## src/rtl/servo_pwm_gen_pkg.sv

```systemverilog
// Shared servo constants and the width clamp used by the PWM generator and the tracker controller.
package servo_pkg;

    localparam int PERIOD_TICKS = 2000;
    localparam int MIN_PW       = 100;
    localparam int MAX_PW       = 200;
    localparam int STEP         = 4;

    function automatic int clamp(input int value, input int lo, input int hi);
        if (value < lo) begin
            return lo;
        end
        if (value > hi) begin
            return hi;
        end
        return value;
    endfunction

endpackage

```

## src/rtl/servo_pwm_gen_if.sv

```systemverilog
// Command channel of the servo PWM generator.
// valid/ready: the master holds cmd_valid and cmd_pw stable until the cycle where
// cmd_valid & cmd_ready are both high; that rising clk edge is the single transfer.
interface servo_pwm_gen_if #(
    parameter int PW_W = $clog2(servo_pkg::PERIOD_TICKS)
);
    logic            cmd_valid;
    logic            cmd_ready;
    logic [PW_W-1:0] cmd_pw;

    modport master (output cmd_valid, output cmd_pw, input cmd_ready);
    modport slave  (input cmd_valid, input cmd_pw, output cmd_ready);
endinterface

```

## src/rtl/servo_pwm_gen_tick_edge_detect.sv

```systemverilog
// Turns a slow level (divided clock) into a one-clk pulse on each rising edge.
module tick_edge_detect (
    input  logic clk,
    input  logic rst_n,
    input  logic level_i,
    output logic tick_o
);
    logic level_q;

    always_ff @(posedge clk or negedge rst_n) begin
        if (!rst_n) begin
            level_q <= 1'b0;
        end else begin
            level_q <= level_i;
        end
    end

    assign tick_o = level_i & ~level_q;
endmodule

```

## src/rtl/servo_pwm_gen.sv

```systemverilog
// Servo pulse generator: one pulse per frame, width clamped from a command and slew-limited per frame.
module servo_pwm_gen
    import servo_pkg::*;
#(
    parameter int PERIOD_TICKS = servo_pkg::PERIOD_TICKS,
    parameter int MIN_PW       = servo_pkg::MIN_PW,
    parameter int MAX_PW       = servo_pkg::MAX_PW,
    parameter int STEP         = servo_pkg::STEP,
    parameter int PW_W         = $clog2(PERIOD_TICKS)
) (
    input  logic            clk,
    input  logic            rst_n,
    input  logic            sclk_in,
    servo_pwm_gen_if.slave  cmd,
    output logic            pwm,
    output logic            frame_start,
    output logic            at_target
);
    localparam logic [PW_W-1:0] LAST_CNT = PW_W'(PERIOD_TICKS - 1);
    localparam logic [PW_W-1:0] MID_PW   = PW_W'((MIN_PW + MAX_PW) / 2);
    localparam logic [PW_W-1:0] STEP_W   = PW_W'(STEP);

    logic            tick;
    logic            wrap;
    logic            accept;
    logic [PW_W-1:0] cmd_pw_clamped;

    logic [PW_W-1:0] cnt_q,     cnt_d;
    logic            pending_q, pending_d;
    logic [PW_W-1:0] pend_pw_q, pend_pw_d;
    logic [PW_W-1:0] target_q,  target_d;
    logic [PW_W-1:0] cur_pw_q,  cur_pw_d;
    logic            pwm_q;
    logic            frame_start_q;

    tick_edge_detect u_tick (
        .clk     (clk),
        .rst_n   (rst_n),
        .level_i (sclk_in),
        .tick_o  (tick)
    );

    assign wrap           = tick && (cnt_q == LAST_CNT);
    assign accept         = cmd.cmd_valid && !pending_q;
    assign cmd_pw_clamped = PW_W'(clamp(int'(cmd.cmd_pw), MIN_PW, MAX_PW));

    always_comb begin
        cnt_d     = cnt_q;
        pending_d = pending_q;
        pend_pw_d = pend_pw_q;
        target_d  = target_q;
        cur_pw_d  = cur_pw_q;

        if (tick) begin
            cnt_d = wrap ? '0 : cnt_q + 1'b1;
        end

        // Slew uses the old target; a freshly loaded target acts one frame later.
        if (wrap) begin
            if (target_q > cur_pw_q) begin
                cur_pw_d = (target_q - cur_pw_q <= STEP_W) ? target_q : cur_pw_q + STEP_W;
            end else if (cur_pw_q > target_q) begin
                cur_pw_d = (cur_pw_q - target_q <= STEP_W) ? target_q : cur_pw_q - STEP_W;
            end
            if (pending_q) begin
                target_d  = pend_pw_q;
                pending_d = 1'b0;
            end
        end

        // accept needs pending_q low, so it never collides with the clear above.
        if (accept) begin
            pending_d = 1'b1;
            pend_pw_d = cmd_pw_clamped;
        end
    end

    always_ff @(posedge clk or negedge rst_n) begin
        if (!rst_n) begin
            cnt_q         <= '0;
            pending_q     <= 1'b0;
            pend_pw_q     <= MID_PW;
            target_q      <= MID_PW;
            cur_pw_q      <= MID_PW;
            pwm_q         <= 1'b0;
            frame_start_q <= 1'b0;
        end else begin
            cnt_q         <= cnt_d;
            pending_q     <= pending_d;
            pend_pw_q     <= pend_pw_d;
            target_q      <= target_d;
            cur_pw_q      <= cur_pw_d;
            pwm_q         <= (cnt_q < cur_pw_q);
            frame_start_q <= wrap;
        end
    end

    assign cmd.cmd_ready = ~pending_q;
    assign pwm           = pwm_q;
    assign frame_start   = frame_start_q;
    assign at_target     = (cur_pw_q == target_q) && !pending_q;
endmodule

```

## src/flat_wrapper.sv

```systemverilog
// flat-port wrapper written by rule: the top's interface ports become plain ports
module servo_pwm_gen_flat import servo_pkg::*;
#(
    parameter int PERIOD_TICKS = servo_pkg::PERIOD_TICKS,
    parameter int MIN_PW       = servo_pkg::MIN_PW,
    parameter int MAX_PW       = servo_pkg::MAX_PW,
    parameter int STEP         = servo_pkg::STEP,
    parameter int PW_W         = $clog2(PERIOD_TICKS)
)
  (clk, rst_n, sclk_in, pwm, frame_start, at_target, cmd_cmd_valid, cmd_cmd_pw, cmd_cmd_ready);
  servo_pwm_gen_if #(.PW_W(PW_W)) cmd_i ();
  input  logic clk;
  input  logic rst_n;
  input  logic sclk_in;
  output logic pwm;
  output logic frame_start;
  output logic at_target;
  input wire logic [$bits(cmd_i.cmd_valid)-1:0] cmd_cmd_valid;
  input wire logic [$bits(cmd_i.cmd_pw)-1:0] cmd_cmd_pw;
  output wire logic [$bits(cmd_i.cmd_ready)-1:0] cmd_cmd_ready;
  assign cmd_i.cmd_valid = cmd_cmd_valid;
  assign cmd_i.cmd_pw = cmd_cmd_pw;
  assign cmd_cmd_ready = cmd_i.cmd_ready;
  servo_pwm_gen #(.PERIOD_TICKS(PERIOD_TICKS), .MIN_PW(MIN_PW), .MAX_PW(MAX_PW), .STEP(STEP), .PW_W(PW_W)) u_core (.clk(clk), .rst_n(rst_n), .sclk_in(sclk_in), .cmd(cmd_i), .pwm(pwm), .frame_start(frame_start), .at_target(at_target));
endmodule
```

## config.mk

```make
export PLATFORM = asap7
export DESIGN_NAME = servo_pwm_gen_flat
export DESIGN_NICKNAME = d
export VERILOG_FILES = /design/src/rtl/servo_pwm_gen_pkg.sv /design/src/rtl/servo_pwm_gen_if.sv /design/src/rtl/servo_pwm_gen_tick_edge_detect.sv /design/src/rtl/servo_pwm_gen.sv /design/src/flat_wrapper.sv
export SDC_FILE = /design/constraint.sdc
export NUM_CORES = 1
export LEC_CHECK = 0
export ABC_CLOCK_PERIOD_IN_PS = 490
export BUFFER_PORTS_ARGS = -buffer_cell BUFx2_ASAP7_75t_R
export CAP_MARGIN = 40
export CORE_MARGIN = 1.5
export CORE_UTILIZATION = 32
export CORNER = TC
export DETAILED_ROUTE_END_ITERATION = 6
export SETUP_SLACK_MARGIN = 50.0
export SKIP_LAST_GASP = 1
export SYNTH_ARGS = -nofsm -noshare
export SYNTH_HDL_FRONTEND = slang
export SYNTH_SLANG_ARGS = --single-unit
```

## constraint.sdc

```tcl
# times in ps, capacitances in fF
create_clock -name clk -period 490 [get_ports clk]
set_input_delay 24.5 -clock clk [delete_from_list [all_inputs] [get_ports clk]]
set_output_delay 24.5 -clock clk [all_outputs]
set_load 0.5 [all_outputs]
```

==> results of run 1 <==
[power by group through the flow]
| stage | Clock, W | Combinational [W] | Sequential, W |
|---|---|---|---|
| global placement | 0 | 0.000357 | 0.000170 |
| CTS | 0.0000592 | 0.000381 | 0.000166 |
| floorplan | 0 | 0.000325 | 0.000164 |
| detailed placement | 0 | 0.000359 | 0.000171 |
| global route | 0.0000626 | 0.000413 | 0.000169 |
| finish | 0.0000580 | 0.000396 | 0.000166 |
[flip-flops by register name (all words and copies together), names as in the netlist]
register               cells
u_core.u_tick.level_q      1
u_core.cur_pw_q           11
u_core.cnt_q              11
u_core.pend_pw_q           8
u_core.pwm                 1
u_core.pending_q           1
u_core.target_q            8
u_core.frame_start         1
[cells in the final DEF (no fill, tap or decap), drive strengths merged]
| cell type | instances |
|---|---|
| AND4 | 4 |
| OA31 | 7 |
| OR5 | 1 |
| TIEHI | 42 |
| OA21 | 30 |
| OA22 | 2 |
| OA211 | 6 |
| OR4 | 9 |
| DFFASRHQN | 42 |
| AOI22 | 4 |
| AO22 | 6 |
| AOI221 | 2 |
| XOR2 | 11 |
| OAI22 | 1 |
| AND3 | 16 |
| AOI211 | 2 |
| AO32 | 8 |
| AO21 | 20 |
| XNOR2 | 11 |
| NOR3 | 1 |
| NOR2 | 12 |
| NAND2 | 25 |
| OR3 | 20 |
| AO221 | 7 |
| BUF | 59 |
| AOI21 | 4 |
| OAI21 | 12 |
| AND2 | 31 |
| OR2 | 13 |
| AND5 | 1 |
| NAND3 | 1 |
| MAJ | 10 |
| INV | 38 |
[cell type report]
class,count,area [um2]
clock buffer,6,0.6853
clock inverter,1,0.07290
fill,742,92.38
inverter,37,1.706
multi-input combinational,277,30.66
sequential,42,15.92
tap,90,2.624
tie,42,1.837
timing repair buffer,53,4.359
[synthesized netlist by cell type (3+ instances only)]
cell	count	area [um2]
AO21x1	20	1.750
AO221x1	7	1.021
INVx2	3	0.1750
AOI21x1	4	0.4666
XNOR2x1	4	0.6998
AOI22x1	4	0.5832
XOR2x2	11	1.764
AND2x2	30	2.624
XNOR2x2	7	1.123
BUFx3	3	0.2624
OR4x1	9	0.9185
OAI21x1	12	1.400
AO22x1	5	0.6561
AND3x1	16	1.400
BUFx2	7	0.5103
INVx1	34	1.487
BUFx6f	4	0.5832
OA211x2	6	0.6998
AND4x1	4	0.4082
OA31x2	5	1.094
OA21x2	30	3.062
MAJx2	10	1.312
OR3x1	20	1.750
NAND2x1	25	2.187
NOR2x1	12	1.050
OR2x2	12	1.050
AO32x1	8	0.9331
DFFASRHQNx1	42	15.92
[routing by layer]
metal  part of all wire, %  vias to the layer above  GRT usage (%)
M7                       0                        -              0
M6                       0                        0              0
M5                     1.8                        0          1.042
M4                     7.4                       23          1.039
M3                      52                      191          11.10
M2                      39                     2082          11.07
M1                       -                     1441              -
[per-stage QoR]
step           total power [W]  util [%]  instances  hold WS [ps]  instance area [um2]
2_1_floorplan        0.0004893         -        411        -2.168                51.06
3_3_place_gp         0.0005271     36.26        515         31.59                54.49
3_5_place_dp         0.0005306     36.26        515         31.85                54.49
4_1_cts              0.0006062     37.85        541        0.6886                56.86
5_1_grt              0.0006449     38.52        548         3.497                57.87
6_report             0.0006204     38.52        548         1.518                57.87
[worst max-delay path by stage]
stage | cells after the start | startpoint | end
after floorplan | 11 | u_core.target_q[4] | u_core.cur_pw_q[2]
after global placement | 11 | u_core.target_q[4] | u_core.cur_pw_q[7]
after detailed placement | 10 | u_core.target_q[4] | u_core.cur_pw_q[2]
after CTS | 10 | u_core.cur_pw_q[5] | u_core.cur_pw_q[2]
after global routing | 10 | u_core.cur_pw_q[5] | u_core.cur_pw_q[2]
final | 11 | u_core.cur_pw_q[5] | u_core.cur_pw_q[4]
[cell families after synthesis]
group | count (synthesis) | share of synthesized area, %
AOI/OAI and AO/OA | 109 | 26.40
buffers and inverters | 52 | 6.363
adders and majority gates | 10 | 2.664
other | 1 | 0.08878
xor gates and xnor gates | 22 | 7.280
DFF | 42 | 32.32
and+or+nand+nor | 134 | 24.89
[repair_timing]
action / in CTS / in global routing
hold buffers: 8 / 1
setup endpoints to repair: 6 / 7
endpoints found under the hold margin: 7 / 1
setup buffers: 11 / 4
cloned: 0 / 2
pin swaps: 3 / 6
resized for setup: 1 / 3
[worst register-to-register path, stage delays in order, from the launching register on]
cell and delay [ps]:
DFFASRHQNx1 82, XNOR2x1 39, AND2x4 31, AO32x1 36, OA21x2 32, OR3x1 30
AO221x1 41, OA31x2 40, BUFx6f 28, AND2x4 18, OR3x1 28, AO22x2 26
==> metrics.txt, run 1 <==
via count=between 3,000 and 4,000; Port Buf Inserts=18; setup slack after layout=approximately 53 ps; Initial Util=between 30 and 40%; total gr overflow=0; Unique masters post-synth=between 40 and 50; Pwr per Cell Area=around 11,000 mW/mm2; final net count=473; worst min path class=input port to asynchronous set/reset pin; crit path cell chain=XNOR2x1 -> AND2x4 -> AO32x1 -> OA21x2 -> OR3x1 -> AO221x1 -> OA31x2 -> BUFx6f -> AND2x4 -> OR3x1 -> AO22x2; crit path buf inv count=1; crit path capture type=flip-flop; 1st-iter DRT viols=between 50 and 60; routed wire length=1037 um; Startpoint Class=flip-flop; M4 routed WL=between 70 and 80 um; r2r setup slk=around 53 ps; combinational fraction of design power=63.9%; Worst Path Arrival=488 ps; CP max stage cell=DFFASRHQNx1; final worst-path cycle share=just under 90%; yosys synthesis warning count=1; Syn Inst Count=370; worst skew pair latency=around 57 ps; Slew @ Worst Pin=209.9 ps; final worst clock skew=3.773 ps; clock sink count=between 40 and 50; Die Footprint=approximately 240 um2; I/O Pins=19; Fin Setup TNS=0 ps; LEAKAGE=between 40 and 50 nW; largest stage delay on the critical path=82 ps; core footprint=roughly 150 um2; Reg clk slew, reported paths=about 24 ps; Top FF cell, synth=DFFASRHQNx1; GPL Wtd Cong=roughly 0.55; Max-Cap Viols=0; CP top delay family=compound AO/OA/AOI/OAI gates; CTS tree=done; vias per cell=roughly 7; Layout area overhead=17.46%; outcome=finished clean; share of cells above drive strength 1=between 40% and 50%; Routed Antenna Nets=0; Routed wire per std cell=between 1.5 and 2 um; Clock power frac=9.3%; Cell Rows=45; switch share=roughly two fifths; Avg Cell Area, Syn=approximately 0.13 um2; Max-slew headroom=34.40%; pins over their slew limit=0; Clock Tree Root=BUFx4; setup repair after global routing missed its margin=yes; TritonRoute pass-1 iters=3; GRT Overall Usage=roughly 5.1%; first-pass GRT wire length=1621 um; Worst Path Required=around 540 ps; Die Wd=approximately 15 um; ys async rst share=100.0%; Hold Vio Cnt, Final=0; sequential share of the synthesized area=between 30% and 40%; crit-path max FO=6; ANT cells=0; Final setup violation count=0; largest net degree at the start of global routing=43; wl on M2=~410 um; CTS max path bufs=2; P_int=roughly 0.00037 W; worst vdd ir=2029 uV; Psw=0.0002547 W; Critical R2R Launch=u_core.cur_pw_q[5]; Peak Freq=2289 MHz; number of DRC violations after detailed routing=0; Crit Path Class=flip-flop to flip-flop; CTS Buf Count=5; dpl hpwl=795.1 um; Setup Slack @ Placement=approximately 39 ps; vias in the first global route=3,404; die height=roughly 15 um; Cell Area, Synth=49.27 um2; #FFs+latches synth=between 40 and 50; Reg-to-Reg End=u_core.cur_pw_q[4]; routed length on M3=about 540 um; post-layout min period=roughly 440 ps; Seq pwr share=a little over a quarter; H-Tree Level Count=2; Reg2Reg Depth=11
Note: power is estimated with default switching activity, not from simulation.
==> run 2: changes to the inputs <==
--- a/config.mk
+++ b/config.mk
@@ -13,4 +13,5 @@
 export CORNER = TC
 export DETAILED_ROUTE_END_ITERATION = 6
+export PLACE_DENSITY = 0.51
 export SETUP_SLACK_MARGIN = 50.0
 export SKIP_LAST_GASP = 1
==> constraint.sdc (replaced) <==
# times in ps, capacitances in fF
create_clock -name clk -period 490 [get_ports clk]
set_input_delay 24.5 -clock clk [delete_from_list [all_inputs] [get_ports clk]]
set_output_delay 24.5 -clock clk [all_outputs]
set_load 10 [all_outputs]
==> run 2 against run 1 <==
Against the previous run:
- worst hold slack got worse by 2.6 ps
- via count decreased by 1.8%
- clock skew decreased by 0.26 ps
- count of clock-buffer cells in the layout increased by 2
- combinational power about the same
- cell area decreased by 0.18%
- setup slack improved by 5.2 ps
- highest routed layer unchanged
- the run now ends with hold timing unresolved
- wire length increased by 2.0%
==> metrics.txt, run 2 (synthesis results as in run 1) <==
final worst-path cycle share=88.09% (was 89.15%); Reg2Reg Depth=11 (unchanged); routed length on M3=537 um (was 535 um); Reg clk slew, reported paths=24 ps (about the same); 1st-iter DRT viols=72 (was 55); CTS max path bufs=2 (unchanged); Die Footprint=237.4 um2 (unchanged); Reg-to-Reg End=u_core.cur_pw_q[6] (was u_core.cur_pw_q[4]); Pwr per Cell Area=10,940 mW/mm2 (was 10,720 mW/mm2); CP top delay family=compound AO/OA/AOI/OAI gates (unchanged); violated checks=hold timing; Initial Util=32.79% (unchanged); die height=15.41 um (unchanged); Setup Slack @ Placement=31.27 ps (was 38.64 ps); setup slack after layout=58.35 ps (was 53.16 ps); number of DRC violations after detailed routing=0 (unchanged); Clock power frac=10.8% (was 9.3%); crit path capture type=flip-flop (unchanged); layout filler cell count=742 (unchanged); I/O Pins=19 (unchanged); Routed Antenna Nets=0 (unchanged); leading cell types in the layout, fill and taps excluded=DFFASRHQNx1 (42), TIEHIx1 (42), INVx1 (32) (was DFFASRHQNx1 (42), TIEHIx1 (42), INVx1 (31)); final worst clock skew=3.513 ps (was 3.773 ps); Slew @ Worst Pin=220.6 ps (was 209.9 ps); Critical R2R Launch=u_core.cur_pw_q[2] (was u_core.cur_pw_q[5]); ANT cells=0 (unchanged); vias in the first global route=3,444 (was 3,404); Max-slew headroom=31.07% (was 34.40%); Final setup violation count=0 (unchanged); Fin Setup TNS=0 ps (unchanged); first-pass GRT wire length=1663 um (was 1621 um); switch share=40.59% (was 41.06%); Clock Tree Root=BUFx4 (unchanged); Psw=0.0002566 W (was 0.0002547 W); pins over their slew limit=0 (unchanged); largest net degree at the start of global routing=43 (unchanged); Max-Cap Viols=0 (unchanged); TritonRoute pass-1 iters=3 (unchanged); dpl hpwl=813.2 um (was 795.1 um); Peak Freq=2317 MHz (was 2289 MHz); GRT Overall Usage=5.199% (was 5.056%); Top Registers=u_core.cnt_q: 11 flops, u_core.cur_pw_q: 11 flops (unchanged); Hold Vio Cnt, Final=2 (was 0); core footprint=150.2 um2 (unchanged); CTS tree=done (unchanged); worst vdd ir=1930 uV (was 2029 uV); worst min path class=input port to asynchronous set/reset pin (unchanged); via count=3,670 (was 3,737); outcome=finished with violations (was finished clean); total gr overflow=0 (unchanged); Die Wd=15.41 um (unchanged); Layout area overhead=17.25% (was 17.46%); setup repair after global routing missed its margin=no (was yes); M4 routed WL=47 um (was 77 um); share of cells above drive strength 1=40.09% (was 40.17%); routed wire length=1058 um (was 1037 um); Cell Rows=45 (unchanged); crit path buf inv count=1 (unchanged); largest stage delay on the critical path=83 ps (was 82 ps); Crit Path Class=flip-flop to flip-flop (unchanged); wl on M2=458 um (was 405 um); H-Tree Level Count=2 (unchanged); CP max stage cell=DFFASRHQNx1 (unchanged); Seq pwr share=26.4% (was 26.8%); Worst Path Required=531 ps (was 541 ps); LEAKAGE=46.76 nW (was 46.87 nW); vias per cell=6.685 (was 6.819); final net count=473 (unchanged); crit path cell chain=XNOR2x2 -> AND2x2 -> OA21x2 -> OR3x1 -> AO221x1 -> OR4x1 -> OA31x2 -> BUFx3 -> NOR2x1 -> AO22x1 -> OA22x2 (was XNOR2x1 -> AND2x4 -> AO32x1 -> OA21x2 -> OR3x1 -> AO221x1 -> OA31x2 -> BUFx6f -> AND2x4 -> OR3x1 -> AO22x2); Routed wire per std cell=1.927 um (was 1.892 um); FF/Latch Area=15.92 um2 (unchanged); Startpoint Class=flip-flop (unchanged); combinational fraction of design power=62.8% (was 63.9%); P_int=0.0003755 W (was 0.0003656 W); Fin Hold WS=-1.104 ps (was 1.518 ps); Multi-input gate area=30.38 um2 (was 30.66 um2); worst skew pair latency=57 ps (about the same); post-layout min period=431.6 ps (was 436.8 ps); GPL Wtd Cong=0.5628 (was 0.5490); final total power=0.0006321 W (was 0.0006204 W); CTS Buf Count=5 (unchanged); Port Buf Inserts=18 (unchanged); crit-path max FO=6 (unchanged); r2r setup slk=58 ps (was 53 ps); Worst Path Arrival=473 ps (was 488 ps); clock sink count=42 (unchanged)
## run 2: power groups by stage
stage,sequential [W],combinational [W],clock (W)
5_1_grt,0.000170,0.000414,0.0000729
6_report,0.000167,0.000397,0.0000683
3_3_place_gp,0.000173,0.000361,0
2_1_floorplan,0.000164,0.000327,0
4_1_cts,0.000167,0.000378,0.0000697
3_5_place_dp,0.000174,0.000360,0
## run 2: what timing repair did
item | in CTS | in global routing
resized for setup | 1 | 1
hold buffers | 8 | 0
setup buffers | 8 | 8
endpoints found under the setup margin | 8 | 6
hold endpoints to repair | 7 | 0
gates cloned | 0 | 1
pin swaps | 1 | 4
## run 2: how the worst max path moves through the flow
stage                                  start                  to  slack [ps]  cells after the start
after floorplan           u_core.target_q[4]  u_core.cur_pw_q[2]          64                     11
after global placement    u_core.target_q[2]  u_core.cur_pw_q[2]          40                     10
after detailed placement  u_core.target_q[2]  u_core.cur_pw_q[2]          31                     10
after CTS                 u_core.target_q[5]  u_core.cur_pw_q[2]          52                     10
after global routing      u_core.cur_pw_q[3]  u_core.cur_pw_q[2]          50                     10
final                     u_core.cur_pw_q[2]  u_core.cur_pw_q[6]          58                     11
## run 2: per-stage QoR
| stage | cells | cell area [um2] | utilization [%] |
|---|---|---|---|
| final | 549 | 57.77 | 38.45 |
| after detailed placement | 516 | 54.57 | 36.32 |
| after floorplan | 411 | 51.06 | - |
| after global placement | 516 | 54.57 | 36.32 |
| after CTS | 540 | 56.83 | 37.83 |
| after global routing | 549 | 57.77 | 38.45 |
## run 2: worst register-to-register path: cells and delay by family (launching register included)
family,cells,stage delay (ps)
buffers and inverters,1,27
DFF,1,83
and+or+nand+nor,4,114
xor gates and xnor gates,1,50
AOI/OAI and AO/OA,5,143
## run 2: routing by layer
layer	global-route usage (%)	part of all wire, %
M2	12.12	43
M3	10.90	51
M4	1.007	4.4
M5	0.9919	1.3
M6	0	0
M7	0	0
## run 2: layout make-up
class | count | share of cell area (%)
sequential | 42 | 27.56
timing repair buffer | 54 | 7.521
clock buffer | 8 | 1.666
multi-input combinational | 276 | 52.60
tap | 90 | 4.543
tie | 42 | 3.180
inverter | 37 | 2.928
==> run 3: changes to the inputs <==
ABC_CLOCK_PERIOD_IN_PS = unset   (was 490)
CORE_MARGIN = unset   (was 1.5)
==> run 3 against run 2 <==
Against the previous run:
- the flow now finishes without violations
- flip-flop and latch count did not move
- clock power barely moved
- first-iteration DRC count rose by 15%
- final cell count rose by 0.36%
- cell area rose by 0.28%
- non-clock buffer count rose by 2
- count of clock-buffer cells in the layout did not move
- setup slack got worse by 0.73 ps
- power fell by 0.72%
- die area fell by 13%
- global-route usage rose by 0.82 points
- critical path type unchanged
- largest power group unchanged
==> metrics.txt, run 3 (synthesis results as in run 1) <==
Pwr per Cell Area=10,830 mW/mm2 (was 10,940 mW/mm2); Fin Setup TNS=0 ps (unchanged); Port Buf Inserts=18 (unchanged); worst min path class=input port to flip-flop (was input port to asynchronous set/reset pin); post-layout min period=432.4 ps (was 431.6 ps); Crit Path Class=flip-flop to flip-flop (unchanged); worst vdd ir=1936 uV (was 1930 uV); Placed Area=54.49 um2 (was 54.57 um2); Top Registers=u_core.cnt_q: 11 flops, u_core.cur_pw_q: 11 flops (unchanged); layout filler cell count=750 (was 742); largest net degree at the start of global routing=31 (was 43); total gr overflow=0 (unchanged); routed length on M3=516 um (was 537 um); crit path launch=u_core.cur_pw_q[0] (was u_core.cur_pw_q[2]); 1st-iter DRT viols=83 (was 72); clock sink count=42 (unchanged); M4 routed WL=52 um (was 47 um); final instance area=57.93 um2 (was 57.77 um2); first-pass GRT wire length=1633 um (was 1663 um); Worst Path Required=530 ps (was 531 ps); Setup Slack @ Placement=30.82 ps (was 31.27 ps); Routed Antenna Nets=0 (unchanged); pins over their slew limit=0 (unchanged); I/O Pins=19 (unchanged); setup repair after global routing missed its margin=yes (was no); ANT cells=0 (unchanged); Die Footprint=207.6 um2 (was 237.4 um2); LEAKAGE=46.88 nW (was 46.76 nW); Startpoint Class=flip-flop (unchanged); Routed wire per std cell=1.866 um (was 1.927 um); CTS max path bufs=2 (unchanged); Reg clk slew, reported paths=23 ps (was 24 ps); worst skew pair latency=57 ps (about the same); Hold Vio Cnt, Final=0 (was 2); vias per cell=6.733 (was 6.685); core footprint=150.2 um2 (unchanged); leading cell types in the layout, fill and taps excluded=DFFASRHQNx1 (42), TIEHIx1 (42), INVx1 (32) (unchanged); Worst Path Arrival=473 ps (about the same); hold path depth=3; Min-Delay Startpoint=sclk_in; CTS tree=done (unchanged); final net count=475 (was 473); Peak Freq=2313 MHz (was 2317 MHz); setup slack after layout=57.62 ps (was 58.35 ps); number of DRC violations after detailed routing=0 (unchanged); FF/Latch Area=15.92 um2 (unchanged); die height=14.41 um (was 15.41 um); TritonRoute pass-1 iters=4 (was 3); Critical R2R Launch=u_core.cur_pw_q[0] (was u_core.cur_pw_q[2]); GPL Wtd Cong=0.5757 (was 0.5628); Max-Cap Viols=0 (unchanged); via count=3,710 (was 3,670); wl on M2=427 um (was 458 um); final worst-path cycle share=88.24% (was 88.09%); Layout area overhead=17.58% (was 17.25%); crit path capture type=flip-flop (unchanged); Initial Util=32.79% (unchanged); share of cells above drive strength 1=40.35% (was 40.09%); Slew @ Worst Pin=139.4 ps (was 220.6 ps); H-Tree Level Count=2 (unchanged); Die Wd=14.41 um (was 15.41 um); outcome=finished clean (was finished with violations); crit-path max FO=12 (was 6); routed wire length=1028 um (was 1058 um); final worst clock skew=3.657 ps (was 3.513 ps); Cell Rows=45 (unchanged); GRT Overall Usage=6.014% (was 5.199%); dpl hpwl=800.8 um (was 813.2 um); CTS Buf Count=5 (unchanged); Final setup violation count=0 (unchanged); Clock Tree Root=BUFx4 (unchanged); Reg2Reg Depth=11 (unchanged); vias in the first global route=3,386 (was 3,444); Multi-input gate area=30.38 um2 (unchanged); Max-slew headroom=56.44% (was 31.07%)
-- run 3: changes by cell type in the layout (fill, tap and decap cells not counted), sizes merged --
cell / delta
BUF: +2
-- run 3: cell type report --
type | count | area share [%]
timing repair buffer | 56 | 7.778
tap | 90 | 4.531
tie | 42 | 3.171
sequential | 42 | 27.49
inverter | 37 | 2.920
clock buffer | 8 | 1.661
multi-input combinational | 276 | 52.45
-- run 3: timing repair --
item,CTS,global route
setup endpoints to repair,8,6
resized for setup,1,1
hold buffers,9,0
pin swaps,1,5
hold endpoints to repair,30,0
gates cloned,0,1
setup buffers,13,5
-- run 3: power by group --
part / switching [W] / internal (W)
Combinational: 0.000186 / 0.000208
Clock: 0.0000322 / 0.0000358
Sequential: 0.0000349 / 0.000131
-- run 3: per-layer routing --
layer | vias up | GRT usage (%) | share of wire (%)
M1 | 1443 | - | -
M3 | 162 | 12.57 | 50
M4 | 25 | 1.269 | 5.1
M7 | - | 0 | 0
M2 | 2080 | 13.40 | 42
M6 | 0 | 0 | 0
M5 | 0 | 1.875 | 3.0
-- run 3: through the flow --
step | std cells | util [%] | total power [W] | hold WS [ps]
6_report | 551 | 38.55 | 0.0006276 | 2.484
2_1_floorplan | 411 | - | 0.0004911 | -2.168
4_1_cts | 545 | 38.11 | 0.0006174 | 0.5873
3_5_place_dp | 515 | 36.26 | 0.0005304 | 31.93
5_1_grt | 551 | 38.55 | 0.0006517 | 0.05690
3_3_place_gp | 515 | 36.26 | 0.0005300 | 31.53
-- run 3: final timing paths --
check | to | slack, ps
worst min-delay path | u_core.u_tick.level_q | 2
worst max-delay path | u_core.cur_pw_q[4] | 58
worst min register to register | u_core.pend_pw_q[5] | 59
max in group asynchronous | u_core.pend_pw_q[1] | 376
min in group asynchronous | u_core.cnt_q[6] | 4
worst max register to register | u_core.cur_pw_q[4] | 58
-- run 3: worst max-delay path: stages (launching register included) --
cell and delay (ps):
DFFASRHQNx1 78, INVx2 29, OA31x2 43, OA21x2 33, OAI21x1 11, OA211x2 40, XNOR2x2 32, OA31x2 47
BUFx3 33, AOI211x1 22, OAI22x1 20, AO22x2 24
